===== config.mk =====
export PLATFORM = ihp-sg13g2
export DESIGN_NAME = pulse_gen
export DESIGN_NICKNAME = d
export VERILOG_FILES = /design/src/rtl/pulse_gen.sv
export SDC_FILE = /design/constraint.sdc
export NUM_CORES = 1
export LEC_CHECK = 0
export ABC_AREA = 1
export BUFFER_PORTS_ARGS = -buffer_cell sg13g2_buf_2
export CORE_AREA = 17 17 80 83
export CTS_BUF_LIST = sg13g2_buf_4 sg13g2_buf_8
export DETAILED_ROUTE_END_ITERATION = 7
export DIE_AREA = 0 0 97 100
export PLACE_DENSITY = 0.5
export SLEW_MARGIN = 15
export SYNTH_ARGS = -nofsm -noshare
export SYNTH_HDL_FRONTEND = slang
export SYNTH_SLANG_ARGS = --single-unit
export TNS_END_PERCENT = 5

===== constraint.sdc =====
create_clock -name clk -period 1.7 [get_ports clk]
set_input_delay 0.34 -clock clk [delete_from_list [all_inputs] [get_ports clk]]
set_output_delay 0.34 -clock clk [all_outputs]
set_load 0.02 [all_outputs]

===== src/rtl/pulse_gen.sv =====
// pulse_gen: programmable periodic strobe generator.
// Emits a single-cycle registered pulse on `out` once every `ticks` enabled
// clock cycles. ticks == 0 or ena == 0 parks the generator with the counter
// cleared, so re-enabling always starts a fresh, full-length period.
module pulse_gen #(
  parameter int N = 8
) (
  input  logic         clk,
  input  logic         rst,
  input  logic         ena,
  input  logic [N-1:0] ticks,
  output logic         out
);

  logic [N-1:0] cnt_q;
  logic [N-1:0] cnt_d;
  logic         out_q;
  logic         out_d;
  logic         run;
  logic         wrap;

  // True once the current period has used up its last cycle. A >= compare
  // (not ==) makes a mid-count shrink of ticks wrap on the very next edge
  // instead of running the counter all the way round.
  function automatic logic period_done(input logic [N-1:0] cnt,
                                       input logic [N-1:0] per);
    return cnt >= (per - N'(1));
  endfunction

  // Next-state: count while running, wrap with a strobe at end of period.
  always_comb begin
    cnt_d = '0;
    out_d = 1'b0;
    run   = ena && (ticks != '0);
    wrap  = period_done(cnt_q, ticks);
    if (run) begin
      if (wrap) begin
        out_d = 1'b1;
        cnt_d = '0;
      end else begin
        cnt_d = cnt_q + N'(1);
      end
    end
  end

  // State registers; synchronous active-low reset wins over ena and ticks.
  always_ff @(posedge clk) begin
    if (!rst) begin
      cnt_q <= '0;
      out_q <= 1'b0;
    end else begin
      cnt_q <= cnt_d;
      out_q <= out_d;
    end
  end

  assign out = out_q;

endmodule


===== ihp-sg13g2_excerpts/config.mk =====
# From ihp-sg13g2/config.mk (excerpt)
# The design's config.mk overrides what is set with ?=.
export DONT_USE_CELLS += \
sg13g2_lgcp_1 \
sg13g2_sighold \
sg13g2_slgcp_1 \
sg13g2_dfrbp_2
export MIN_ROUTING_LAYER    ?= Metal2
export MAX_ROUTING_LAYER    ?= Metal5

===== ihp-sg13g2_excerpts/tech.lef =====
# From ihp-sg13g2/lef/sg13g2_tech.lef (excerpt)
LAYER Metal1
  TYPE ROUTING ;
  DIRECTION HORIZONTAL ;
  PITCH 0.42 ;
  WIDTH 0.16 ;
END Metal1
LAYER Metal2
  TYPE ROUTING ;
  DIRECTION VERTICAL ;
  PITCH 0.48 ;
  WIDTH 0.20 ;
END Metal2
LAYER Metal3
  TYPE ROUTING ;
  DIRECTION HORIZONTAL ;
  PITCH 0.42 ;
  WIDTH 0.20 ;
END Metal3
LAYER Metal4
  TYPE ROUTING ;
  DIRECTION VERTICAL ;
  PITCH 0.48 ;
  WIDTH 0.20 ;
END Metal4
LAYER Metal5
  TYPE ROUTING ;
  DIRECTION HORIZONTAL ;
  PITCH 0.42 ;
  WIDTH 0.20 ;
END Metal5
# From ihp-sg13g2/lef/sg13g2_stdcell.lef (excerpt)
SITE CoreSite
  CLASS CORE ;
  SIZE 0.48 BY 3.78 ;
END CoreSite

===== ihp-sg13g2_excerpts/setRC.tcl =====
# From ihp-sg13g2/setRC.tcl (excerpt)
# kohm/um and pF/um, for estimates until the routed wires are extracted.
set_layer_rc -layer Metal2 -resistance 2.53519E-03 -capacitance 1.69121E-04
set_layer_rc -layer Metal3 -resistance 1.54329E-03 -capacitance 1.82832E-04
set_layer_rc -layer Metal4 -resistance 6.31424E-04 -capacitance 1.66454E-04
set_layer_rc -layer Metal5 -resistance 6.84051E-04 -capacitance 8.57431E-05
set_wire_rc -signal -resistance 2.07259E-03 -capacitance 1.73072E-04
set_wire_rc -clock -resistance 2.48603E-03 -capacitance 1.44812E-04

===== ihp-sg13g2_excerpts/cells.lib =====
/* An excerpt, not the whole library; the values are those that the flow read. It holds, for a
   selection of cell families, the type with the most total area after synthesis of run 1. Some
   cells of the worst setup path after synthesis of run 1 are included. Delay tables are given for
   some arcs of that path, cut to the rows and columns near its slews and loads. Everything else is
   left out. */
/* ihp-sg13g2/lib/sg13g2_stdcell_typ_1p20V_25C.lib */
library (sg13g2_stdcell_typ_1p20V_25C) {
  delay_model : table_lookup;
  capacitive_load_unit (1,pf);
  leakage_power_unit : "1pW";
  time_unit : "1ns";
  voltage_unit : "1V";
  nom_temperature : 25;
  nom_voltage : 1.2;
  operating_conditions (sg13g2_stdcell_typ_1p20V_25C) {
    process : 1;
    temperature : 25;
    voltage : 1.2;
  }
  lu_table_template (TIMING_DELAY_7x7ds1) {
    variable_1 : input_net_transition;
    variable_2 : total_output_net_capacitance;
  }
  cell (sg13g2_a21oi_2) {
    area : 14.5152;
    pin (Y) {
      direction : "output";
      function : "!((A1*A2)+B1)";
      timing () {
        related_pin : "A1";
        timing_sense : negative_unate;
        timing_type : combinational;
        cell_fall (TIMING_DELAY_7x7ds1) {
          index_1 ("0.0186, 0.0966");
          index_2 ("0.001, 0.0468");
          values ( \
            "0.0360945, 0.133629", \
            "0.0637239, 0.17566" \
          );
        }
      }
    }
    pin (A1) {
      direction : "input";
      capacitance : 0.00581304;
      rise_capacitance : 0.00575811;
      fall_capacitance : 0.00586796;
    }
    pin (A2) {
      direction : "input";
      capacitance : 0.00608028;
      rise_capacitance : 0.00617136;
      fall_capacitance : 0.0059892;
    }
    pin (B1) {
      direction : "input";
      capacitance : 0.00564011;
      rise_capacitance : 0.00578165;
      fall_capacitance : 0.00549856;
    }
  }
  cell (sg13g2_buf_4) {
    area : 14.5152;
    pin (X) {
      direction : "output";
      function : "A";
      timing () {
        related_pin : "A";
        timing_sense : positive_unate;
        timing_type : combinational;
        cell_fall (TIMING_DELAY_7x7ds1) {
          index_1 ("0.0186, 0.0966, 0.174");
          index_2 ("0.001, 0.0936");
          values ( \
            "0.0624446, 0.126646", \
            "0.0998451, 0.165055", \
            "0.124525, 0.191821" \
          );
        }
      }
    }
    pin (A) {
      direction : "input";
      capacitance : 0.00370215;
      rise_capacitance : 0.0038592;
      fall_capacitance : 0.00354511;
    }
  }
  cell (sg13g2_dfrbpq_1) {
    area : 48.9888;
    cell_leakage_power : 510.516;
    pin (Q) {
      direction : "output";
      function : "IQ";
    }
    pin (CLK) {
      direction : "input";
      capacitance : 0.00276968;
      rise_capacitance : 0.00296935;
      fall_capacitance : 0.00253673;
    }
    pin (D) {
      direction : "input";
      capacitance : 0.00141962;
      rise_capacitance : 0.00140953;
      fall_capacitance : 0.00142972;
    }
    pin (RESET_B) {
      direction : "input";
      capacitance : 0.00508666;
      rise_capacitance : 0.00509659;
      fall_capacitance : 0.00507838;
    }
    ff (IQ,IQN) {
      clear : "RESET_B'";
      clocked_on : "CLK";
      next_state : "D";
    }
  }
  cell (sg13g2_inv_1) {
    area : 5.4432;
    cell_leakage_power : 63.0032;
    pin (Y) {
      direction : "output";
      function : "!(A)";
    }
    pin (A) {
      direction : "input";
      capacitance : 0.00286745;
      rise_capacitance : 0.0029192;
      fall_capacitance : 0.00281571;
    }
  }
  cell (sg13g2_nand2_1) {
    area : 7.2576;
    cell_leakage_power : 81.2456;
    pin (Y) {
      direction : "output";
      function : "!(A*B)";
      timing () {
        related_pin : "B";
        timing_sense : negative_unate;
        timing_type : combinational;
        cell_rise (TIMING_DELAY_7x7ds1) {
          index_1 ("0.0966, 0.174, 0.3294");
          index_2 ("0.001, 0.0234");
          values ( \
            "0.0522366, 0.133473", \
            "0.0659379, 0.1681", \
            "0.0840519, 0.222351" \
          );
        }
      }
    }
    pin (A) {
      direction : "input";
      capacitance : 0.00288593;
      rise_capacitance : 0.00292764;
      fall_capacitance : 0.00284422;
    }
    pin (B) {
      direction : "input";
      capacitance : 0.00297812;
      rise_capacitance : 0.00309603;
      fall_capacitance : 0.0028602;
    }
  }
  cell (sg13g2_nor2_2) {
    area : 10.8864;
    pin (Y) {
      direction : "output";
      function : "!(A+B)";
      timing () {
        related_pin : "A";
        timing_sense : negative_unate;
        timing_type : combinational;
        cell_rise (TIMING_DELAY_7x7ds1) {
          index_1 ("0.0186, 0.0966, 0.174");
          index_2 ("0.001, 0.0234");
          values ( \
            "0.0393946, 0.106203", \
            "0.0627281, 0.136898", \
            "0.0745904, 0.16073" \
          );
        }
      }
    }
    pin (A) {
      direction : "input";
      capacitance : 0.00580332;
      rise_capacitance : 0.0057576;
      fall_capacitance : 0.00584904;
    }
    pin (B) {
      direction : "input";
      capacitance : 0.00560432;
      rise_capacitance : 0.00575112;
      fall_capacitance : 0.00545751;
    }
  }
  cell (sg13g2_nor2b_2) {
    area : 12.7008;
    cell_leakage_power : 219.031;
    pin (Y) {
      direction : "output";
      function : "!(A+!B_N)";
      timing () {
        related_pin : "A";
        timing_sense : negative_unate;
        timing_type : combinational;
        cell_rise (TIMING_DELAY_7x7ds1) {
          index_1 ("0.0186, 0.0966");
          index_2 ("0.001, 0.0468, 0.078");
          values ( \
            "0.0307219, 0.166918, 0.257092", \
            "0.0513053, 0.202243, 0.292557" \
          );
        }
      }
    }
    pin (A) {
      direction : "input";
      capacitance : 0.00567165;
      rise_capacitance : 0.00582798;
      fall_capacitance : 0.00551533;
    }
    pin (B_N) {
      direction : "input";
      capacitance : 0.00268047;
      rise_capacitance : 0.00272502;
      fall_capacitance : 0.00263592;
    }
  }
  cell (sg13g2_xnor2_1) {
    area : 14.5152;
    cell_leakage_power : 194.767;
    pin (Y) {
      direction : "output";
      function : "!(A^B)";
    }
    pin (A) {
      direction : "input";
      capacitance : 0.00562179;
      rise_capacitance : 0.00565498;
      fall_capacitance : 0.0055886;
    }
    pin (B) {
      direction : "input";
      capacitance : 0.00508831;
      rise_capacitance : 0.00510961;
      fall_capacitance : 0.00506701;
    }
  }
}

# Use of the excerpt's cells after synthesis of run 1
[synth_cell_usage]
columns = ["cell_type", "n", "area_um2"]
rows = [
  ["dfrbpq_1", 9, 440.9],
  ["nand2_1", 23, 166.9],
  ["nor2b_2", 8, 101.6],
  ["xnor2_1", 5, 72.6],
  ["inv_1", 13, 70.8],
  ["nor2_2", 2, 21.8],
  ["a21oi_2", 1, 14.5],
  ["buf_4", 1, 14.5],
  ["other types (11)", 31, 290.3],
  ["total", 93, 1193.9],
]

# Worst setup path after synthesis of run 1, arc by arc
# Ideal clock, no wire load.
[synth_launch]
path_type = "input-to-reg"
input_arrival_ns = 0.3400
[synth_path_arcs]
columns = ["cell_type", "arc", "edge_in_out", "in_slew_ns", "output_load_pF", "cell_delay_ns"]
rows = [
  ["nor2_2", "A -> Y", "fall -> rise", 0.0000, 0.0197, 0.0881],
  ["nand4_1", "A -> Y", "rise -> fall", 0.0965, 0.0083, 0.1439],
  ["nor2_2", "B -> Y", "fall -> rise", 0.1350, 0.0058, 0.0764],
  ["nand3_1", "A -> Y", "rise -> fall", 0.0622, 0.0083, 0.1047],
  ["nand2_1", "B -> Y", "fall -> rise", 0.0976, 0.0058, 0.0697],
  ["a21oi_2", "A1 -> Y", "rise -> fall", 0.0517, 0.0055, 0.0579],
  ["nand2_2", "B -> Y", "fall -> rise", 0.0417, 0.0058, 0.0393],
  ["nand3_1", "A -> Y", "rise -> fall", 0.0296, 0.0036, 0.0632],
  ["buf_4", "A -> X", "fall -> fall", 0.0580, 0.0441, 0.1115],
  ["nor2b_2", "A -> Y", "fall -> rise", 0.0487, 0.0014, 0.0399],
]
[synth_path_end]
arrival_time_ns = 1.1347
required_ns = 1.5810
path_slack_ns = 0.4463

==> flow_summary.json, run 1 <==
{
  "num_tap_cells": 0,
  "clk_latency_ns": 0.16,
  "wire_per_inst_um": 15.0,
  "r2r_start": "cnt_q[1]$_SDFF_PP0_",
  "gp_congestion": 0.436,
  "final_layout_size_suffix_gt1_share_pct": 23.3,
  "dieArea_mm2": 0.00970,
  "p_leak_nw": 153,
  "slew_violations": 0,
  "die_h_um": 100,
  "endpoint_kind": "flip-flop",
  "max_freq_mhz": 736,
  "ctsHoldBuffers": 0,
  "cts.sinks": 9,
  "min_to": "cnt_q[3]$_SDFF_PP0_",
  "viasPerCell": 4.83,
  "finalSetupViolCount": 0,
  "grt_pass1_vias": 583,
  "synth_warnings": 1,
  "ys_seq_area_share_pct": 36.9,
  "netlist_area_mm2": 0.00119,
  "finalWirelength_um": 1740,
  "final_hold_viol_count": 0,
  "ys_seq_elements": 9,
  "place_hpwl_um": 1490,
  "finalPower_w": 0.000445,
  "cts-root-buf": "buf_4",
  "clkTransAtPathRegs_ns": 0.04,
  "first_pass_iters": 4,
  "overflow": 0,
  "worstSetupPathType": "in2reg",
  "syn_avg_cell_area_um2": 12.8,
  "n_antenna_cell": 0,
  "seq_area_um2": 441,
  "synthToLayoutAreaGrowth_pct": 16.9,
  "synthFlopType": "dfrbpq_1",
  "grt_start_max_net_pins": 9,
  "h-tree-depth": 1,
  "postRouteAntennaNets": 0,
  "synth_cells": 93,
  "die_x_um": 97,
  "rr_endpoint": "cnt_q[7]$_SDFF_PP0_",
  "fillers": 256,
  "cp-startpoint": "ticks[0]",
  "rsz0062_at_grt": "no",
  "initial_core_util_pct": 31.6,
  "postCtsSetupBuffers": 0,
  "cts_tree": "built",
  "r2r_slack_ns": 0.57,
  "nets": 128,
  "ys_types": 19,
  "slew_headroom_pct": 92.7,
  "rows": 16,
  "num_vias": 560,
  "crit_arrival_ns": 1.40,
  "io_pins": 12,
  "cts_buffers": 3,
  "crit_path_max_fanout": 8,
  "port_buffers": 11,
  "period_share_pct": 79.9,
  "ir_drop_uv": 1620,
  "grt_pass1_wl_um": 3030,
  "hold_depth": 2,
  "core_area_mm2": 0.00377,
  "tightest_slew_ns": 0.182,
  "multi_input_area_um2": 660,
  "required_ns": 1.74,
  "antenna_found_initial": 0,
  "track_usage_pct": 2.93,
  "tns_ns": 0,
  "worst-r2r-cell-count": 9,
  "clk_path_buf_depth": 2,
  "hold_class": "reg2reg",
  "p_per_area_mw_per_mm2": 319,
  "finalCriticalPeriod_ns": 1.36,
  "drc": 0,
  "cp-start-kind": "primary input",
  "fin_skew_ns": 0.000433,
  "cts_resized": 0,
  "worstHoldStart": "cnt_q[3]$_SDFF_PP0_",
  "drtIter0Drc": 23,
  "status": "finished clean",
  "drv_cap": 0,
  "drv_fanout": 0
}
## worst max-delay path by stage
stage	endpoint	slack [ns]	cells past startpoint
after global placement	cnt_q[1]$_SDFF_PP0_	0.22	11
after floorplan	cnt_q[0]$_SDFF_PP0_	0.45	10
final	cnt_q[1]$_SDFF_PP0_	0.34	11
after global routing	cnt_q[1]$_SDFF_PP0_	0.21	11
after CTS	cnt_q[1]$_SDFF_PP0_	0.35	11
after detailed placement	cnt_q[1]$_SDFF_PP0_	0.18	11
## registers in the layout, summed over array words and instances (netlist names)
signal	flops
out	1
cnt_q	8
## cells in the mapped netlist, types with 2 or more instances
master    instances  area [um^2]
xnor2_1           5         72.6
inv_1            13         70.8
a21oi_1           5         45.4
nor2_2            2         21.8
nor2_1            9         65.3
dfrbpq_1          9          441
xor2_1            3         43.5
nand4_1           3         32.7
nand2_1          23          167
nand3_1           5         45.4
nor2b_2           8          102
## area by class of cell
cell class	count	area share, %
inverter	13	5.07
timing repair buffer	12	7.80
tie	9	4.68
clock inverter	1	0.390
clock buffer	3	3.12
multi-input combinational	69	47.3
sequential	9	31.6
## routing by layer
metal | vias up | global-route usage [%] | routed length (um)
Metal1 | 332 | - | -
Metal2 | 228 | 7.94 | 986
Metal5 | - | 0 | 0
Metal3 | 0 | 4.33 | 748
Metal4 | 0 | 0 | 0
## per-stage QoR
| stage | cells | utilization [%] | area, um^2 | hold WS [ns] | setup slack, ns |
|---|---|---|---|---|---|
| floorplan | 101 | - | 1250 | 0.338 | 0.446 |
| global placement | 112 | 35.7 | 1350 | 0.352 | 0.217 |
| detailed placement | 112 | 35.7 | 1350 | 0.361 | 0.175 |
| CTS | 116 | 37.0 | 1400 | 0.376 | 0.348 |
| global route | 116 | 37.0 | 1400 | 0.388 | 0.207 |
| finish | 116 | 37.0 | 1400 | 0.371 | 0.341 |
## cell usage in the layout (no fill, tap or decap)
master    netlist  routed
nand3_1         5       5
nor2_1          9       9
nor3_1          1       1
nor2b_2         8       8
dfrbpq_1        9       9
o21ai_1         1       1
buf_2           0      12
xor2_1          3       3
nand2_1        23      23
and3_1          1       1
buf_4           1       3
and2_1          1       1
nor2_2          2       2
nand2_2         1       1
nand4_1         3       3
tiehi           1       9
xnor2_1         5       5
inv_1          13      14
a21oi_1         5       5
a21oi_2         1       1
## worst max-delay path, stage by stage
cell     delay (ns)
buf_2          0.07
nor2_2         0.12
nand4_1        0.19
nor2_2         0.09
nand3_1        0.13
nand2_1        0.08
a21oi_2        0.07
nand2_2        0.04
nand3_1        0.06
buf_2          0.15
nor2b_2        0.06
## cells by family after synthesis
kind of cell    count (synthesis)  synth area share, %
other cells                     1                0.608
simple gates                   54                 39.8
flops                           9                 36.9
compound gates                  7                 5.78
xor+xnor                        8                 9.73
buf+inv                        14                 7.14
## power by group
part           switching, W  internal (W)
combinational     0.0000231     0.0000179
sequential       0.00000121      0.000289
clock             0.0000481     0.0000664
(Power assumes the default switching activity.)
==> run 2: changes to the inputs <==
--- a/config.mk
+++ b/config.mk
@@ -5,13 +5,13 @@
 export SDC_FILE = /design/constraint.sdc
 export NUM_CORES = 1
 export LEC_CHECK = 0
-export ABC_AREA = 1
+export ABC_AREA = 0
 export BUFFER_PORTS_ARGS = -buffer_cell sg13g2_buf_2
 export CORE_AREA = 17 17 80 83
 export CTS_BUF_LIST = sg13g2_buf_4 sg13g2_buf_8
 export DETAILED_ROUTE_END_ITERATION = 7
 export DIE_AREA = 0 0 97 100
-export PLACE_DENSITY = 0.5
+export PLACE_DENSITY = 0.54
 export SLEW_MARGIN = 15
 export SYNTH_ARGS = -nofsm -noshare
 export SYNTH_HDL_FRONTEND = slang
==> constraint.sdc (replaced) <==
create_clock -name clk -period 1.2 [get_ports clk]
set_input_delay 0.24 -clock clk [delete_from_list [all_inputs] [get_ports clk]]
set_output_delay 0.24 -clock clk [all_outputs]
set_load 0.02 [all_outputs]
==> run 2 against run 1 <==
Against the previous run:
- the flow now finishes with violations (setup timing)
- wire length up 67%
- sequential cell count is the same
- clock-buffer cell count did not move
- clock power up 50%
- global-route usage rose by 1.5 points
- final cell count increased by 26%
- power up 57%
- critical endpoint is now cnt_q[0]$_SDFF_PP0_
==> flow_summary.json, run 2 <==
{
  "drv_cap": 0,
  "regMostFlops": "cnt_q",
  "clk_latency_ns": 0.17,
  "synthToLayoutAreaGrowth_pct": 52.6,
  "rr_endpoint": "out$_SDFF_PN0_",
  "ir_drop_uv": 6030,
  "synth_area_leaders": "dfrbpq_1 35%, xnor2_1 11%, nor4_1 6.8%",
  "ctsHoldBuffers": 0,
  "slew_violations": 0,
  "yosysTopAreaCellShare_pct": 34.6,
  "cts-root-buf": "buf_4",
  "violations": "setup timing",
  "r2r_slack_ns": 0.02,
  "die_h_um": 100,
  "tns_ns": -0.224,
  "drtIter0Drc": 59,
  "max_stage_delay_ns": 0.18,
  "tightest_slew_ns": 0.251,
  "p_leak_nw": 127,
  "mostFrequentLayoutCells": "27 x buf_1, 11 x inv_1, 11 x buf_2",
  "largest_reg_flops": 8,
  "gp_congestion": 0.440,
  "clk_path_buf_depth": 2,
  "hold_class": "in2reg",
  "synth_commonest_cells": "10 x inv_1, 10 x xnor2_1, 9 x dfrbpq_1",
  "final_layout_size_suffix_gt1_share_pct": 22.6,
  "path_delay_family": "buffers and inverters",
  "finalSetupViolCount": 9,
  "finalWirelength_um": 2900,
  "initial_core_util_pct": 33.8,
  "place_hpwl_um": 2260,
  "synthFlopType": "dfrbpq_1",
  "postRouteAntennaNets": 0,
  "overflow": 0,
  "r2r_start": "cnt_q[0]$_SDFF_PP0_",
  "nets": 158,
  "port_buffers": 11,
  "ys_types": 26,
  "grt_start_max_net_pins": 9,
  "io_pins": 12,
  "track_usage_pct": 4.48,
  "core_area_mm2": 0.00377,
  "viasPerCell": 5.57,
  "worstSetupPathType": "in2reg",
  "n_antenna_cell": 0,
  "h-tree-depth": 1,
  "cts_tree": "built",
  "crit_chain": "buf_16 > nor4_2 > buf_8 > nand2_1 > a221oi_1 > buf_2 > buf_1 > nand4_1 > o21ai_1",
  "layout_commonest_cell": "buf_1",
  "fin_skew_ns": 0.00777,
  "grt_pass1_vias": 813,
  "wire_per_inst_um": 19.9,
  "placed_area_mm2": 0.00167,
  "cts_buffers": 3,
  "status": "complete, but fails checks",
  "num_tap_cells": 0,
  "min_to": "out$_SDFF_PN0_",
  "endpoint_kind": "flip-flop",
  "ys_seq_area_share_pct": 34.6,
  "ys_seq_elements": 9,
  "stdcell_area_mm2": 0.00195,
  "crit_path_max_fanout": 8,
  "slew_headroom_pct": 90.0,
  "die_x_um": 97,
  "cts.sinks": 9,
  "yosys.area.top_type": "dfrbpq_1",
  "drc": 0,
  "required_ns": 1.24,
  "worst-r2r-cell-count": 7,
  "cp-start-kind": "primary input",
  "slowest_stage": "nor4_2",
  "worst_slack_ns": -0.0576,
  "netlist_area_mm2": 0.00128,
  "rsz0062_at_grt": "yes",
  "crit_arrival_ns": 1.30,
  "syn_avg_cell_area_um2": 14.3,
  "dieArea_mm2": 0.00970,
  "final_hold_viol_count": 0,
  "path_buf_inv": 4,
  "grt_pass1_wl_um": 4720,
  "finalPower_w": 0.000701,
  "hold_depth": 3,
  "rows": 16,
  "synth_warnings": 1,
  "first_pass_iters": 4,
  "clkTransAtPathRegs_ns": 0.05,
  "p_per_area_mw_per_mm2": 360,
  "drv_fanout": 0,
  "num_vias": 813,
  "antenna_found_initial": 0,
  "synth_cells": 89,
  "worstHoldStart": "ena",
  "period_share_pct": 105,
  "max_freq_mhz": 795,
  "finalCriticalPeriod_ns": 1.26
}
==> run 2: changes by cell type after synthesis, sizes merged, moves of 4 or more <==
cell    before  now
nand2       24    7
nor4         0    9
nor2b        8    1
nor2        11    5
o21ai        1    7
a221oi       0    5
xnor2        5   10
a21oi        6    2
==> run 2: logic make-up after synthesis <==
family | synth area share [%]
AND/OR/NAND/NOR | 34.0
AO/OA/AOI/OAI | 14.1
XOR/XNOR | 12.5
buffers and inverters | 4.27
flip-flops | 34.6
other | 0.569
==> run 2: timing repair <==
item	4_1_cts	5_1_grt
resized for setup	16	2
setup buffers	4	0
endpoints found under the hold margin	0	0
setup endpoints to repair	9	9
cloned	0	0
pin swaps	18	8
==> run 2: through the flow <==
| step | worst slack [ns] | instances | util [%] | hold slack [ns] |
|---|---|---|---|---|
| 6_report | -0.0576 | 146 | 51.6 | 0.352 |
| 5_1_grt | -0.119 | 146 | 51.6 | 0.364 |
| 4_1_cts | -0.0265 | 146 | 51.5 | 0.343 |
| 3_5_place_dp | -0.286 | 138 | 44.3 | 0.343 |
| 2_1_floorplan | -0.119 | 97 | - | 0.321 |
| 3_3_place_gp | -0.256 | 138 | 44.3 | 0.348 |
==> run 2: worst register-to-register path: cells and delay by family (launching register included) <==
| kind | cells | stage delay [ns] |
|---|---|---|
| buffers and inverters | 1 | 0.11 |
| DFF | 1 | 0.21 |
| AOI/OAI and AO/OA | 3 | 0.37 |
| and+or+nand+nor | 3 | 0.37 |
==> run 2: routing by layer <==
metal / global-route usage [%] / wire length, um / vias up
Metal5: 0 / 0 / -
Metal4: 0 / 38 / 0
Metal2: 11.9 / 1680 / 369
Metal3: 6.80 / 1180 / 8
Metal1: - / - / 436
==> run 2: worst max path at each step <==
| stage | startpoint | to | slack, ns | cells after the start |
|---|---|---|---|---|
| after floorplan | ticks[3] | cnt_q[2]$_SDFF_PP0_ | -0.12 | 6 |
| after global placement | ticks[2] | cnt_q[1]$_SDFF_PP0_ | -0.26 | 8 |
| after detailed placement | ticks[3] | cnt_q[1]$_SDFF_PP0_ | -0.29 | 8 |
| after CTS | ticks[0] | out$_SDFF_PN0_ | -0.03 | 9 |
| after global routing | ticks[1] | cnt_q[0]$_SDFF_PP0_ | -0.12 | 9 |
| final | ticks[1] | cnt_q[0]$_SDFF_PP0_ | -0.06 | 9 |
==> run 2: final cells by class <==
class / count / area (um^2)
Fill cell: 220 / 1830
Multi-Input combinational cell: 69 / 831
Timing Repair Buffer: 45 / 504
Sequential cell: 9 / 443
Tie cell: 9 / 65.3
Inverter: 10 / 54.4
Clock buffer: 3 / 43.5
Clock inverter: 1 / 5.44
==> run 2: where the power goes <==
part / total, W / switching (W) / internal, W
clock: 0.000172 / 0.0000771 / 0.0000943
combinational: 0.000113 / 0.0000513 / 0.0000618
sequential: 0.000417 / 0.00000393 / 0.000413
==> run 3: changes to the inputs <==
--- a/config.mk
+++ b/config.mk
@@ -7,10 +7,10 @@
 export LEC_CHECK = 0
 export ABC_AREA = 0
 export BUFFER_PORTS_ARGS = -buffer_cell sg13g2_buf_2
-export CORE_AREA = 17 17 80 83
+export CORE_AREA = 20 20 83 86
 export CTS_BUF_LIST = sg13g2_buf_4 sg13g2_buf_8
 export DETAILED_ROUTE_END_ITERATION = 7
-export DIE_AREA = 0 0 97 100
+export DIE_AREA = 0 0 103 106
 export PLACE_DENSITY = 0.54
 export SLEW_MARGIN = 15
 export SYNTH_ARGS = -nofsm -noshare
==> run 3 against run 2 <==
Against the previous run:
- the flow still finishes with violations (setup timing)
- global-route usage shrank 0.63 points
- clock skew shrank 0.0060 ns
- design area decreased by 2.6%
- critical endpoint is now cnt_q[1]$_SDFF_PP0_
- highest routed layer unchanged
==> flow_summary.json, run 3 (synthesis results as in run 2) <==
{
  "status": "complete, but fails checks",
  "violations": "setup timing",
  "path_buf_inv": 3,
  "cts.sinks": 9,
  "regMostFlops": "cnt_q",
  "fin_skew_ns": 0.00180,
  "crit_chain": "buf_16 > nor4_2 > buf_8 > xnor2_1 > a21o_1 > o21ai_1 > nor3_2 > buf_8 > nor4_2",
  "crit_arrival_ns": 1.27,
  "n_antenna_cell": 0,
  "finalCriticalPeriod_ns": 1.24,
  "postRouteAntennaNets": 0,
  "place_hpwl_um": 2140,
  "initial_core_util_pct": 33.8,
  "hold_class": "in2reg",
  "clk_latency_ns": 0.17,
  "r2r_slack_ns": 0.01,
  "endpoint_kind": "flip-flop",
  "finalSetupViolCount": 9,
  "post-place-ws_ns": -0.254,
  "gp_congestion": 0.461,
  "slowest_stage": "nor4_2",
  "final_hold_viol_count": 0,
  "period_share_pct": 104,
  "p_leak_nw": 125,
  "core_area_mm2": 0.00377,
  "grt_pass1_vias": 873,
  "tightest_slew_ns": 0.264,
  "slew_violations": 0,
  "final_layout_size_suffix_gt1_share_pct": 19.9,
  "crit_cells": 9,
  "worst_slack_ns": -0.0423,
  "nets": 158,
  "cp-startpoint": "ticks[3]",
  "finalWirelength_um": 2850,
  "required_ns": 1.23,
  "rr_endpoint": "cnt_q[1]$_SDFF_PP0_",
  "h-tree-depth": 1,
  "drtIter0Drc": 40,
  "antenna_found_initial": 0,
  "cp-endpoint": "cnt_q[1]$_SDFF_PP0_",
  "slew_headroom_pct": 89.5,
  "hold_ws_ns": 0.349,
  "grt_pass1_wl_um": 4710,
  "r2r_start": "cnt_q[2]$_SDFF_PP0_",
  "clkTransAtPathRegs_ns": 0.04,
  "io_pins": 12,
  "first_pass_iters": 4,
  "clk_path_buf_depth": 2,
  "rows": 16,
  "layout_commonest_cell": "buf_1",
  "overflow": 0,
  "dieArea_mm2": 0.0109,
  "track_usage_pct": 3.85,
  "num_tap_cells": 0,
  "max_freq_mhz": 805,
  "ir_drop_uv": 2650,
  "cts_buffers": 3,
  "cts-root-buf": "buf_4",
  "num_vias": 813,
  "wire_per_inst_um": 19.5,
  "viasPerCell": 5.57,
  "cp-start-kind": "primary input",
  "rsz0062_at_grt": "yes",
  "port_buffers": 11,
  "finalPower_w": 0.000696,
  "synthToLayoutAreaGrowth_pct": 48.6,
  "cts_tree": "built",
  "drv_fanout": 0,
  "die_h_um": 106,
  "tns_ns": -0.209,
  "grt_start_max_net_pins": 8,
  "worstHoldStart": "ena",
  "worstSetupPathType": "in2reg",
  "mostFrequentLayoutCells": "29 x buf_1, 11 x inv_1, 10 x xnor2_1, 10 x buf_2, 9 x tiehi",
  "max_stage_delay_ns": 0.19,
  "die_x_um": 103,
  "drc": 0,
  "largest_reg_flops": 8,
  "worst-r2r-cell-count": 7,
  "drv_cap": 0,
  "crit_path_max_fanout": 7,
  "path_delay_family": "simple AND/OR/NAND/NOR gates",
  "p_per_area_mw_per_mm2": 367
}
## run 3: tightest hold or removal path, cell delays in order
cell and delay [ns]:
buf_2 0.06, and2_1 0.09, and4_1 0.10
## run 3: final cells by class
| class | instances | area, um^2 |
|---|---|---|
| Inverter | 10 | 54.4 |
| Clock buffer | 3 | 43.5 |
| Tie cell | 9 | 65.3 |
| Sequential cell | 9 | 443 |
| Fill cell | 241 | 1880 |
| Multi-Input combinational cell | 69 | 820 |
| Timing Repair Buffer | 45 | 464 |
| Clock inverter | 1 | 5.44 |
## run 3: per-layer routing
layer | track usage (%) | wire, um | up-vias
Metal2 | 9.47 | 1610 | 366
Metal1 | - | - | 437
Metal3 | 6.39 | 1200 | 10
Metal4 | 0 | 44 | 0
Metal5 | 0 | 0 | -
## run 3: report_power, final
group          internal, W  total, W  switching, W
clock network    0.0000945  0.000178     0.0000836
logic            0.0000535  0.000101     0.0000478
registers         0.000413  0.000416    0.00000387
## run 3: repair_timing
action,in CTS,in global routing
endpoints found under the hold margin,0,0
hold buffers,0,0
gates resized for setup,8,4
endpoints found under the setup margin,9,9
pin swaps,9,9
setup buffers,3,1
## run 3: worst min-delay path by stage
stage,endpoint,slack [ns],depth (start not counted)
2_1_floorplan,cnt_q[3]$_SDFF_PP0_,0.32,2
3_3_place_gp,cnt_q[3]$_SDFF_PP0_,0.35,2
3_5_place_dp,cnt_q[3]$_SDFF_PP0_,0.34,2
4_1_cts,cnt_q[0]$_SDFF_PP0_,0.35,4
5_1_grt,cnt_q[0]$_SDFF_PP0_,0.35,4
6_report,out$_SDFF_PN0_,0.35,3
## run 3: per-stage QoR
stage	cells	utilization (%)	area, um^2
final	146	50.2	1900
after global routing	146	50.2	1900
after CTS	145	48.4	1830
after detailed placement	138	44.2	1670
after global placement	138	44.2	1670
after floorplan	97	-	1330
